<file path="src/rtl/axis_fifo.sv">
// AXI4-Stream FIFO carrying the full sideband on a single clock.
// Optional store-and-forward mode discards packets that cannot fit.
module axis_fifo #(
    parameter int DATA_WIDTH  = 32,
    parameter int ID_WIDTH    = 4,
    parameter int DEST_WIDTH  = 4,
    parameter int USER_WIDTH  = 16,
    parameter int DEPTH       = 16,
    parameter int PACKET_MODE = 0
) (
    input  logic                      aclk,
    input  logic                      areset,
    input  logic [DATA_WIDTH-1:0]     s_tdata,
    input  logic [DATA_WIDTH/8-1:0]   s_tstrb,
    input  logic [DATA_WIDTH/8-1:0]   s_tkeep,
    input  logic [ID_WIDTH-1:0]       s_tid,
    input  logic [DEST_WIDTH-1:0]     s_tdest,
    input  logic [USER_WIDTH-1:0]     s_tuser,
    input  logic                      s_tlast,
    input  logic                      s_tvalid,
    output logic                      s_tready,
    output logic [DATA_WIDTH-1:0]     m_tdata,
    output logic [DATA_WIDTH/8-1:0]   m_tstrb,
    output logic [DATA_WIDTH/8-1:0]   m_tkeep,
    output logic [ID_WIDTH-1:0]       m_tid,
    output logic [DEST_WIDTH-1:0]     m_tdest,
    output logic [USER_WIDTH-1:0]     m_tuser,
    output logic                      m_tlast,
    output logic                      m_tvalid,
    input  logic                      m_tready,
    output logic [$clog2(DEPTH):0]    count,
    output logic                      drop
);

    localparam int ADDR_WIDTH  = $clog2(DEPTH);
    localparam int PTR_WIDTH   = ADDR_WIDTH + 1;
    localparam int STRB_WIDTH  = DATA_WIDTH / 8;
    localparam int ENTRY_WIDTH = DATA_WIDTH + 2 * STRB_WIDTH + ID_WIDTH
                               + DEST_WIDTH + USER_WIDTH + 1;

    typedef enum logic {
        NORMAL,
        DROP
    } state_t;

    state_t                 state;
    state_t                 state_n;
    logic [PTR_WIDTH-1:0]   wr_ptr;
    logic [PTR_WIDTH-1:0]   wr_ptr_n;
    logic [PTR_WIDTH-1:0]   rd_ptr;
    logic [PTR_WIDTH-1:0]   rd_ptr_n;
    logic [PTR_WIDTH-1:0]   wr_commit;
    logic [PTR_WIDTH-1:0]   wr_commit_n;
    logic                   s_ready_r;
    logic                   s_ready_n;
    logic                   drop_r;
    logic                   drop_n;
    logic                   full;
    logic                   m_valid;
    logic                   wr_en;
    logic                   rd_en;
    logic [ENTRY_WIDTH-1:0] mem [DEPTH];
    logic [ENTRY_WIDTH-1:0] rd_entry;

    function automatic logic is_full(
        input logic [PTR_WIDTH-1:0] w,
        input logic [PTR_WIDTH-1:0] r
    );
        return (w[ADDR_WIDTH] != r[ADDR_WIDTH]) &&
               (w[ADDR_WIDTH-1:0] == r[ADDR_WIDTH-1:0]);
    endfunction

    assign full = is_full(wr_ptr, rd_ptr);

    // Packet mode only exposes words up to the last committed tlast.
    assign m_valid = (PACKET_MODE != 0) ? (rd_ptr != wr_commit)
                                        : (wr_ptr != rd_ptr);

    assign wr_en = s_tvalid && s_ready_r && (state == NORMAL);
    assign rd_en = m_valid && m_tready;

    always_comb begin
        state_n     = state;
        wr_ptr_n    = wr_ptr + PTR_WIDTH'(wr_en);
        rd_ptr_n    = rd_ptr + PTR_WIDTH'(rd_en);
        wr_commit_n = wr_commit;
        drop_n      = 1'b0;
        if (wr_en && s_tlast) begin
            wr_commit_n = wr_ptr_n;
        end
        unique case (state)
            NORMAL: begin
                // Full with nothing committed: the packet can never fit.
                if ((PACKET_MODE != 0) && full && (rd_ptr == wr_commit)) begin
                    state_n  = DROP;
                    wr_ptr_n = wr_commit;
                end
            end
            DROP: begin
                if (s_tvalid && s_ready_r && s_tlast) begin
                    state_n = NORMAL;
                    drop_n  = 1'b1;
                end
            end
        endcase
        s_ready_n = (state_n == DROP) || !is_full(wr_ptr_n, rd_ptr_n);
    end

    always_ff @(posedge aclk) begin
        if (areset) begin
            state     <= NORMAL;
            wr_ptr    <= '0;
            rd_ptr    <= '0;
            wr_commit <= '0;
            s_ready_r <= 1'b0;
            drop_r    <= 1'b0;
        end else begin
            state     <= state_n;
            wr_ptr    <= wr_ptr_n;
            rd_ptr    <= rd_ptr_n;
            wr_commit <= wr_commit_n;
            s_ready_r <= s_ready_n;
            drop_r    <= drop_n;
        end
    end

    always_ff @(posedge aclk) begin
        if (wr_en) begin
            mem[wr_ptr[ADDR_WIDTH-1:0]] <= {s_tdata, s_tstrb, s_tkeep, s_tid,
                                            s_tdest, s_tuser, s_tlast};
        end
    end

    assign rd_entry = mem[rd_ptr[ADDR_WIDTH-1:0]];

    assign {m_tdata, m_tstrb, m_tkeep, m_tid,
            m_tdest, m_tuser, m_tlast} = rd_entry;

    assign m_tvalid = m_valid;
    assign s_tready = s_ready_r;
    assign count    = wr_ptr - rd_ptr;
    assign drop     = drop_r;

endmodule

</file>
<file path="config.mk">
export PLATFORM = ihp-sg13g2
export DESIGN_NAME = axis_fifo
export DESIGN_NICKNAME = d
export VERILOG_FILES = /design/src/rtl/axis_fifo.sv
export SDC_FILE = /design/constraint.sdc
export NUM_CORES = 1
export LEC_CHECK = 0
export BUFFER_PORTS_ARGS = -buffer_cell sg13g2_buf_4
export CORE_MARGIN = 35
export CORE_UTILIZATION = 56
export CTS_BUF_LIST = sg13g2_buf_2 sg13g2_buf_4 sg13g2_buf_8
export DETAILED_ROUTE_END_ITERATION = 10
export PLACE_DENSITY_LB_ADDON = 0.08
export SYNTH_ARGS = -nofsm -noshare
export SYNTH_HDL_FRONTEND = slang
export SYNTH_SLANG_ARGS = --single-unit
</file>
<file path="constraint.sdc">
create_clock -name aclk -period 1.5 [get_ports aclk]
set_input_delay 0.225 -clock aclk [delete_from_list [all_inputs] [get_ports aclk]]
set_output_delay 0.225 -clock aclk [all_outputs]
set_load 0.01 [all_outputs]
</file>
== Word-level counts from Yosys, hierarchy flattened ==
Memory sizes are Yosys's and may differ from the RTL's. A register that Yosys moved wholly into a read port is not among the register bits.
Cells that the tools add are included.
Cells by class
  add/subtract/negate cells: 3
  mux-type cells: 6
  equal/unequal tests: 3
  reduce and logical (&&, ||, !) cells: 8
  bitwise gates (word level): 1
Operators with widths (count)
  $add A5 B1 Y5: 2
  $logic_and A1 B1 Y1: 5
  $mux W1: 5
  $ne A5 B5 Y1: 1
  $sub A5 B5 Y5: 1
  $eq A4 B4 Y1: 1
  $mux W4: 1
  $reduce_or A2 Y1: 1
  $logic_not A1 Y1: 1
  $logic_or A1 B1 Y1: 1
  $ne A1 B1 Y1: 1
  $not A1 Y1: 1
Word-level totals
  register bits after elaboration: 13
  memory bits (writable): 1040
  input port bits: 69
  output and inout bits: 73
  memories: 1
Memory list
  mem: words 16, bits a word 65, rd ports 1, clocked after memory_dff 1, wr ports 1, RTL line 62  | logic [ENTRY_WIDTH-1:0] mem [DEPTH];

== Longest topological paths before layout ==
Gate-level depths: netlist (run 1).
  depth in word-level cells: 7
  depth in mapped cells: 11
  depth with buffers taken out: 8

== Least setup slack after synthesis (run 1) ==
OpenSTA, ideal clock, no wires.
  kind: register to output
  from: reg, netlist name rd_ptr[2]
  to: out m_tdata[0]
  buffers on the path: 3
  data required time: 1.275 ns
  path slack: 0.056 ns
  arrival: 1.219 ns
  stages on the path, launching flop included: 6
  cells stage by stage: dfrbpq_1 -> buf_8 -> buf_1 -> buf_1 -> mux4_1 -> mux4_1
RTL lines
  end, declared: RTL line 22  | output logic [DATA_WIDTH-1:0] m_tdata,

==> metrics, run 1 <==
status finished with violations; failing checks fanout limit, setup timing; Port Buffers 141; Root Driver buf_8; Routed WL 166,000 um; critical path's most frequent cell buf_16; Max Cap Viol 0; crit path DAT 1.67 ns; Nets approximately 4,600; WL/cell between 30 and 40 um; synthesis-stage register bit count 1,053; largest net degree at the start of global routing 17; CTS sink cnt roughly 1,100; Critical Path RT 1.27 ns; Worst Setup Slack, final -0.393 ns; WP buf/inv 5; Num CTS Buffers 181; die extent in x between 400 and 500 um; sequential fraction of the synthesis area 0.591; n_diodes 0; Worst Setup SP rd_ptr[2]; Crit Path Max Fanout 8; Hold WS roughly 0.082 ns; top-area cell type share of the netlist area 0.591; pre-CTS WS -0.231 ns; CP startpoint kind flip-flop; Clk pwr share 0.260; initial core utilization 0.568; crit end category primary output; clock slew at reported path FFs approximately 0.04 ns; synth top area cells dfrbpq_1, mux2_1, mux4_1; Final Hold Fails 0; Cell Area, Synth 87,300 um^2; sequential share of power 0.645; setup violators final 73; Leak Pwr around 3700 nW; # rows around 100; Area growth syn-to-layout 25.0%; most common cell after layout, fill and taps aside tiehi; clk buf depth 4; global-route wire length before repair roughly 250,000 um; HPWL after DPL ~120,000 um; crit-path leading delay family multiplexers; Sw Share 0.161; Synth Instances around 2,900; Die Area between 200,000 and 250,000 um^2; Internal ~0.052 W; DR WL Metal3 ~75,000 um; CP cell instances buf_16 -> buf_8 -> buf_16 -> buf_16 -> mux4_1 -> mux4_1 -> buf_4; Die Ht approximately 460 um; DRT Metal2 WL 89,700 um; worst skew pair latency between 0.4 and 0.5 ns; Syn. warnings 1; Antenna Nets Post-Route 0; syn_area_per_cell around 30 um^2; P_sw about 0.010 W; RR Startpoint rd_ptr[2]; Slew @ Worst Pin between 0.2 and 0.3 ns; IO Pins ~140; vias in the first global route 30,800; routability cong. between 0.4 and 0.5; All-Layer GR Usage 0.0973; TritonCTS clock tree built; maximum clock rate about 530 MHz; post-route insts no fill 4,550; PD cells roughly 570 nW/um^2; initial DRC count between 1,000 and 1,500; post-synthesis cell type count 32; Metal4 wire length approximately 1400 um; fillers around 6,000; max-fanout violation count 1; via count ~27,000; slowest CP cell dfrbpq_2; skew final between 0.015 and 0.02 ns; Crit path largest cell delay ~0.26 ns; min-delay worst type input pin to flip-flop; hold path startpoint m_tready; max-slew violation count 0; crit path kind flip-flop to primary output; drt pass-1 iters 4; maximum VDD drop ~7.2 mV; share of layout cells above drive strength 1 0.158; Via density between 5 and 6; CORE AREA between 150,000 and 200,000 um^2; Tapcells 0; RSZ-0062 raised after global routing true; most frequent cells in the layout tiehi, dfrbpq_1, mux2_1, buf_8, mux4_1; initial antenna violation count 1; slew margin rel. 0.892; gr ovfl total 0; DR DRC count 0; Logic pwr share 0.095; fin crit share 1.26; Synth area leader dfrbpq_1; Tmin final 1.89 ns; H-Tree Depth 5; Cells after DPL around 4,200
==> logic make-up after synthesis <==
kind of cell | Yosys count | synth area share
buffers and inverters | 348 | 0.0375
xor gates and xnor gates | 20 | 0.00333
AOI/OAI and AO/OA | 17 | 0.00197
and+or+nand+nor | 77 | 0.00796
DFF | 1053 | 0.591
muxes | 1365 | 0.358
other | 1 | 0.0000832
==> worst paths after layout <==
check               end  slack, ns  depth (start not counted)
min reg2reg  mem[4][42]       0.32                          1
max reg2reg    s_tready      -0.16                         11
max          m_tdest[3]      -0.39                          7
min           rd_ptr[0]       0.08                          5
==> flip-flops by register name (all words and copies together) (netlist names) <==
register,flops
mem,1040
rd_ptr,5
wr_ptr,5
drop,1
s_tready,1
state,1
==> timing repair <==
action,CTS,global route
endpoints found under the hold margin,226,0
pin swaps,9,11
setup buffers,34,39
hold buffers,62,0
resized for setup,140,79
setup endpoints to repair,234,545
==> per-layer routing <==
metal,part of all wire,vias to the layer above,GRT usage
Metal3,0.45,245,0.163
Metal4,0.0082,4,0.000134
Metal1,-,14200,-
Metal5,0.000096,-,0
Metal2,0.54,12700,0.232
==> worst reg2reg max path, stage delays in order (launching register included) <==
cell and delay, ns:
dfrbpq_2 0.26, buf_1 0.10, xor2_1 0.10, buf_2 0.11, nor4_2 0.14, buf_1 0.12, buf_2 0.10, a21oi_2 0.07
xnor2_1 0.16, nor2b_1 0.11, or4_1 0.22, a21oi_2 0.06
==> area by class of cell <==
type	instances	area, um^2	area share
sequential	1053	51600	0.473
multi-input combinational	1479	32500	0.298
timing repair buffer	773	12900	0.118
tie	1053	7640	0.0701
clock buffer	186	4390	0.0402
inverter	6	38.1	0.000349
==> power groups by stage <==
| stage | combinational (W) | clock, W | sequential [W] |
|---|---|---|---|
| global placement | 0.00547 | 0 | 0.0407 |
| global route | 0.00643 | 0.0174 | 0.0404 |
| floorplan | 0.00347 | 0 | 0.0405 |
| CTS | 0.00585 | 0.0164 | 0.0404 |
| detailed placement | 0.00552 | 0 | 0.0407 |
| finish | 0.00597 | 0.0163 | 0.0404 |
==> per-stage QoR <==
stage                     TNS (ns)   util  total power [W]  instance area [um^2]
after floorplan                  0      -           0.0440                 94900
after global placement      -53.63  0.659           0.0461                101000
after detailed placement    -59.06  0.659           0.0463                101000
after CTS                   -28.99  0.706           0.0626                108000
after global routing        -38.56  0.710           0.0642                109000
final                       -22.73  0.710           0.0626                109000
==> synthesized netlist by cell type <==
cell	number
nand2b_1	8
xor2_1	10
a21oi_2	3
nor2_1	24
nand4_1	3
inv_2	1
a21oi_1	7
nor2_2	1
o21ai_1	6
and4_1	1
and2_1	1
mux4_1	325
nor4_2	2
a22oi_1	1
nand3_1	4
or4_1	2
buf_1	201
nor4_1	4
nor2b_1	8
buf_4	74
nor3_1	4
dfrbpq_1	1053
tiehi	1
buf_2	63
inv_1	5
mux2_1	1040
nand2_1	11
nand3b_1	1
xnor2_1	10
buf_16	2
or2_1	3
buf_8	2
Note: power is estimated with default switching activity, not from simulation.
==> run 2: changes to the inputs <==
--- a/config.mk
+++ b/config.mk
@@ -11,6 +11,7 @@
 export CTS_BUF_LIST = sg13g2_buf_2 sg13g2_buf_4 sg13g2_buf_8
 export DETAILED_ROUTE_END_ITERATION = 10
 export PLACE_DENSITY_LB_ADDON = 0.08
+export SKIP_CTS_REPAIR_TIMING = 1
 export SYNTH_ARGS = -nofsm -noshare
 export SYNTH_HDL_FRONTEND = slang
 export SYNTH_SLANG_ARGS = --single-unit
==> run 2 against run 1 <==
Effect of this change: the flow still finishes with violations (fanout limit, setup timing); via count fell by 0.21%; non-clock buffer count fell by 4; clock power barely moved; first-iteration DRC count rose by 16%; sequential power barely moved; critical path depth fell by 1; clock-buffer cell count did not move; largest cell class unchanged; highest routed layer unchanged.
==> metrics, run 2 (synthesized netlist as in run 1, its figures left out) <==
status finished with violations; failing checks fanout limit, setup timing; Largest register FFs 1,040 (unchanged); clock slew at reported path FFs 0.04 ns (about the same); # rows 103 (unchanged); Placed Area 101,000 um^2 (unchanged); Max Cap Viol 0 (unchanged); Routed WL 165,000 um (-0.39%); PD cells 575 nW/um^2 (+0.13%); routability cong. 0.483 (unchanged); highest metal used Metal5; most common cell after layout, fill and taps aside tiehi; Worst Setup SP rd_ptr[2]; global-route wire length before repair 244,000 um (-1.1%); Critical Path RT 1.27 ns (about the same); Metal4 wire length 1170 um (-14%); via count 27,100 (-0.21%); min-delay worst type input pin to flip-flop; maximum VDD drop 10.0 mV (+39%); Die Area 216,000 um^2 (unchanged); Hold WS 0.0786 ns (-0.00338 ns); Worst Setup Slack, final -0.387 ns (+0.00565 ns); die extent in x 465 um (unchanged); worst skew pair latency 0.46 ns (about the same); CORE AREA 154,000 um^2 (unchanged); CTS sink cnt 1,053 (unchanged); All-Layer GR Usage 0.0965 (-0.000792); CP startpoint kind flip-flop; max-slew violation count 0 (unchanged); initial antenna violation count 1 (unchanged); setup violators final 72 (-1.4%); Tmin final 1.89 ns (-0.00565 ns); skew final 0.0171 ns (+0.000719 ns); initial core utilization 0.568 (unchanged); Util after Layout 0.709 (-0.00148); Area growth syn-to-layout 24.7%; RSZ-0062 raised after global routing true; n_diodes 0 (unchanged); critical path's most frequent cell buf_8; gr ovfl total 0 (unchanged); largest net degree at the start of global routing 17 (unchanged); Nets 4,612 (-0.087%); crit path DAT 1.66 ns (about the same); vias in the first global route 30,400 (-1.2%); HPWL after DPL 124,000 um (unchanged); maximum clock rate 530 MHz (+0.30%); Root Driver buf_8; crit end category primary output; Tapcells 0 (unchanged); Num CTS Buffers 181 (unchanged); fin crit share 1.26 (-0.00377); post-route cell area 109,000 um^2 (-0.21%); crit path kind flip-flop to primary output; DRT Metal2 WL 89,700 um (about the same); total power 0.0625 W (about the same); Antenna Nets Post-Route 0 (unchanged); DR WL Metal3 74,500 um (-0.59%); Crit Path Max Fanout 8 (unchanged); Final Hold Fails 0 (unchanged); max-fanout violation count 1 (unchanged); slew margin rel. 0.840 (-0.0516); clk buf depth 4 (unchanged); drt pass-1 iters 4 (unchanged); share of layout cells above drive strength 1 0.156 (-0.00162); Port Buffers 141 (unchanged); hold path startpoint s_tvalid; most frequent cells in the layout tiehi, dfrbpq_1, mux2_1, buf_8, mux4_1; Leak Pwr 3720 nW (+0.22%); initial DRC count 1,168 (+16%); DR DRC count 0 (unchanged); Slew @ Worst Pin 0.401 ns (+0.129 ns); TritonCTS clock tree built; CP cell instances buf_8 -> buf_8 -> buf_8 -> mux4_1 -> mux4_1 -> buf_4; Crit path largest cell delay 0.25 ns (about the same); total negative slack -22.64 ns (+0.0853 ns); WL/cell 36.4 um (-0.31%); Die Ht 465 um (unchanged); H-Tree Depth 5 (unchanged); RR Startpoint rd_ptr[2]; IO Pins 142 (unchanged); slowest CP cell dfrbpq_2; Via density 5.97 (-0.13%)
-- run 2: cell types whose count changed in the layout (fill, tap and decap cells not counted), moves of 2 or more --
cell     previous run  this run
buf_16             61        56
a21oi_1             4         6
a21oi_2             6         4
nor2b_1             6         8
nor2b_2             2         0
-- run 2: power breakdown --
group          internal [W]  switching (W)
logic               0.00347        0.00245
clock network       0.00914        0.00711
registers            0.0398       0.000536
total                0.0524         0.0101
-- run 2: critical path, delay by kind of cell (launching register included) --
family	cells	cell delay, ns
buffers and inverters	4	0.48
DFF	1	0.25
muxes	2	0.47
-- run 2: metal layers --
layer,up-vias,GRT usage
Metal2,12700,0.229
Metal3,209,0.162
Metal1,14200,-
Metal4,2,0
Metal5,-,0
-- run 2: final cells by class --
class / count / area [um^2]
tie cells: 1053 / 7640
repair buffers: 769 / 12700
flip-flops and latches: 1053 / 51600
inverters: 6 / 39.9
clock buffers: 186 / 4390
multi-input cells: 1479 / 32500
fillers: 5956 / 44800
-- run 2: stage by stage --
step | std cells | worst slack (ns)
after global routing | 4546 | -0.539
after CTS | 4431 | -0.611
after floorplan | 3933 | 0.0559
final | 4546 | -0.387
after detailed placement | 4245 | -0.231
after global placement | 4245 | -0.242
-- run 2: path summary, 6_finish.rpt --
check	to	slack [ns]	cells after the start
setup reg to reg	s_tready	-0.14	9
hold reg to reg	mem[4][42]	0.32	1
setup / recovery	m_tkeep[2]	-0.39	6
hold / removal	drop	0.08	4
==> run 3: changes to the inputs <==
--- a/config.mk
+++ b/config.mk
@@ -9,9 +9,12 @@
 export CORE_MARGIN = 35
 export CORE_UTILIZATION = 56
 export CTS_BUF_LIST = sg13g2_buf_2 sg13g2_buf_4 sg13g2_buf_8
+export CTS_CLUSTER_SIZE = 5
 export DETAILED_ROUTE_END_ITERATION = 10
 export PLACE_DENSITY_LB_ADDON = 0.08
+export RECOVER_POWER = 25
 export SKIP_CTS_REPAIR_TIMING = 1
+export SKIP_LAST_GASP = 1
 export SYNTH_ARGS = -nofsm -noshare
 export SYNTH_HDL_FRONTEND = slang
 export SYNTH_SLANG_ARGS = --single-unit
==> run 3 against run 2 <==
Effect of this change: the flow still finishes with violations (fanout limit, setup timing); hold slack better by 0.041 ns; via count grew 1.5%; core utilization increased by 1.1 points; global-route usage grew 0.078 points; worst setup slack worse by 0.038 ns; die area did not move; cell count is 1.8% higher; clock skew down 0.0044 ns; critical path type unchanged; critical endpoint is now m_tdata[1]; largest cell class unchanged.
==> metrics, run 3 (synthesized netlist as in run 1, its figures left out) <==
Final Hold Fails 0 (unchanged); Util after Layout 0.720 (+0.0109); via count 27,500 (+1.5%); Placed Area 101,000 um^2 (unchanged); Crit path largest cell delay 0.27 ns (+0.02 ns); TritonCTS clock tree built; WL/cell 36.1 um (-0.75%); drt pass-1 iters 4 (unchanged); Slew @ Worst Pin 0.393 ns (-0.00828 ns); routability cong. 0.483 (unchanged); share of layout cells above drive strength 1 0.164 (+0.00840); Max Cap Viol 0 (unchanged); post-route cell area 111,000 um^2 (+1.5%); Leak Pwr 3650 nW (-1.7%); Nets 4,687 (+1.6%); initial antenna violation count 1 (unchanged); gr ovfl total 0 (unchanged); Die Area 216,000 um^2 (unchanged); maximum VDD drop 15.8 mV (+57%); Via density 5.95 (-0.35%); n_diodes 0 (unchanged); CORE AREA 154,000 um^2 (unchanged); most common cell after layout, fill and taps aside tiehi; max-slew violation count 0 (unchanged); CP startpoint kind flip-flop; initial DRC count 1,127 (-3.5%); crit path DAT 1.70 ns (+0.04 ns); DR DRC count 0 (unchanged); crit end category primary output; fin crit share 1.28 (+0.0250); Critical Path RT 1.27 ns (about the same); crit-path leading delay family multiplexers; max-fanout violation count 1 (unchanged); status finished with violations; HPWL after DPL 124,000 um (unchanged); min-delay worst type input pin to flip-flop; total power 0.0677 W (+8.2%); largest net degree at the start of global routing 17 (unchanged); Port Buffers 141 (unchanged); IO Pins 142 (unchanged); clock slew at reported path FFs 0.03 ns (about the same); Crit Path Max Fanout 7 (-1); vias in the first global route 30,700 (+1.0%); Routed WL 167,000 um (+1.1%); RSZ-0062 raised after global routing true; Die Ht 465 um (unchanged); crit path kind flip-flop to primary output; global-route wire length before repair 246,000 um (+0.92%); WP buf/inv 5 (+1); slowest CP cell mux4_1; clk buf depth 4 (unchanged); Root Driver buf_8; fillers 5,866 (-1.5%); CP cell instances buf_16 -> buf_2 -> buf_8 -> buf_8 -> mux4_1 -> mux4_1 -> buf_8; initial core utilization 0.568 (unchanged); CTS sink cnt 1,053 (unchanged); Tapcells 0 (unchanged); critical path's most frequent cell buf_8; Num CTS Buffers 260 (+44%); failing checks fanout limit, setup timing; Largest register FFs 1,040 (unchanged); H-Tree Depth 5 (unchanged); Worst Setup Slack, final -0.424 ns (-0.0375 ns); skew final 0.0127 ns (-0.00442 ns); All-Layer GR Usage 0.0973 (+0.000783); die extent in x 465 um (unchanged); setup violators final 611 (+750%); # rows 103 (unchanged); slew margin rel. 0.843 (+0.00330); most frequent cells in the layout tiehi, dfrbpq_1, mux2_1, buf_8, mux4_1; PD cells 612 nW/um^2 (+6.6%); worst skew pair latency 0.47 ns (about the same); Area growth syn-to-layout 26.6%; maximum clock rate 520 MHz (-1.9%); Tmin final 1.92 ns (+0.0375 ns); Antenna Nets Post-Route 0 (unchanged)
-- run 3: cell count changes in the layout (fill, tap and decap cells not counted), sizes merged --
cell / before / now
inv: 6 / 7
dlygate4sd3: 62 / 63
buf: 893 / 975
-- run 3: final cells by class --
type,instances,area (um^2),share of cell area
flip-flops and latches,1053,51600,0.467
repair buffers,765,12400,0.112
clock buffers,273,6440,0.0583
multi-input cells,1479,32400,0.293
clock inverters,1,7.26,0.0000657
tie cells,1053,7640,0.0691
inverters,6,39.9,0.000361
-- run 3: worst min-delay path, cell delays in order --
cell     delay, ns
buf_4         0.08
nand2_1       0.05
nor2_1        0.07
xnor2_1       0.09
nor2_1        0.04
-- run 3: metrics by stage --
| stage | hold slack [ns] | std cells | TNS [ns] | worst slack, ns |
|---|---|---|---|---|
| after floorplan | 0.285 | 3933 | 0 | 0.0559 |
| after global placement | 0.308 | 4245 | -53.63 | -0.242 |
| after detailed placement | 0.309 | 4245 | -59.06 | -0.231 |
| after CTS | -0.135 | 4519 | -45.34 | -0.613 |
| after global routing | 0.0589 | 4630 | -107.32 | -0.545 |
| final | 0.119 | 4630 | -47.92 | -0.424 |
-- run 3: path summary, 6_finish.rpt --
check / from / endpoint / slack [ns] / depth (start not counted)
worst max-delay path: rd_ptr[2] / m_tdata[1] / -0.42 / 7
worst max register to register: rd_ptr[2] / s_tready / -0.24 / 9
worst min register to register: mem[7][8] / mem[7][8] / 0.31 / 1
worst min-delay path: m_tready / rd_ptr[1] / 0.12 / 5
-- run 3: report_power, final --
part / total, W / internal (W) / switching (W)
Clock: 0.0213 / 0.0133 / 0.00802
Combinational: 0.00592 / 0.00346 / 0.00246
Sequential: 0.0404 / 0.0399 / 0.000536
-- run 3: per-layer routing --
layer | wire length (um) | global-route usage | vias to the layer above | share of wire
Metal5 | 14 | 0 | - | 0.000084
Metal4 | 1280 | 0 | 2 | 0.0077
Metal3 | 75500 | 0.163 | 224 | 0.45
Metal2 | 90400 | 0.232 | 12900 | 0.54
Metal1 | - | - | 14400 | -
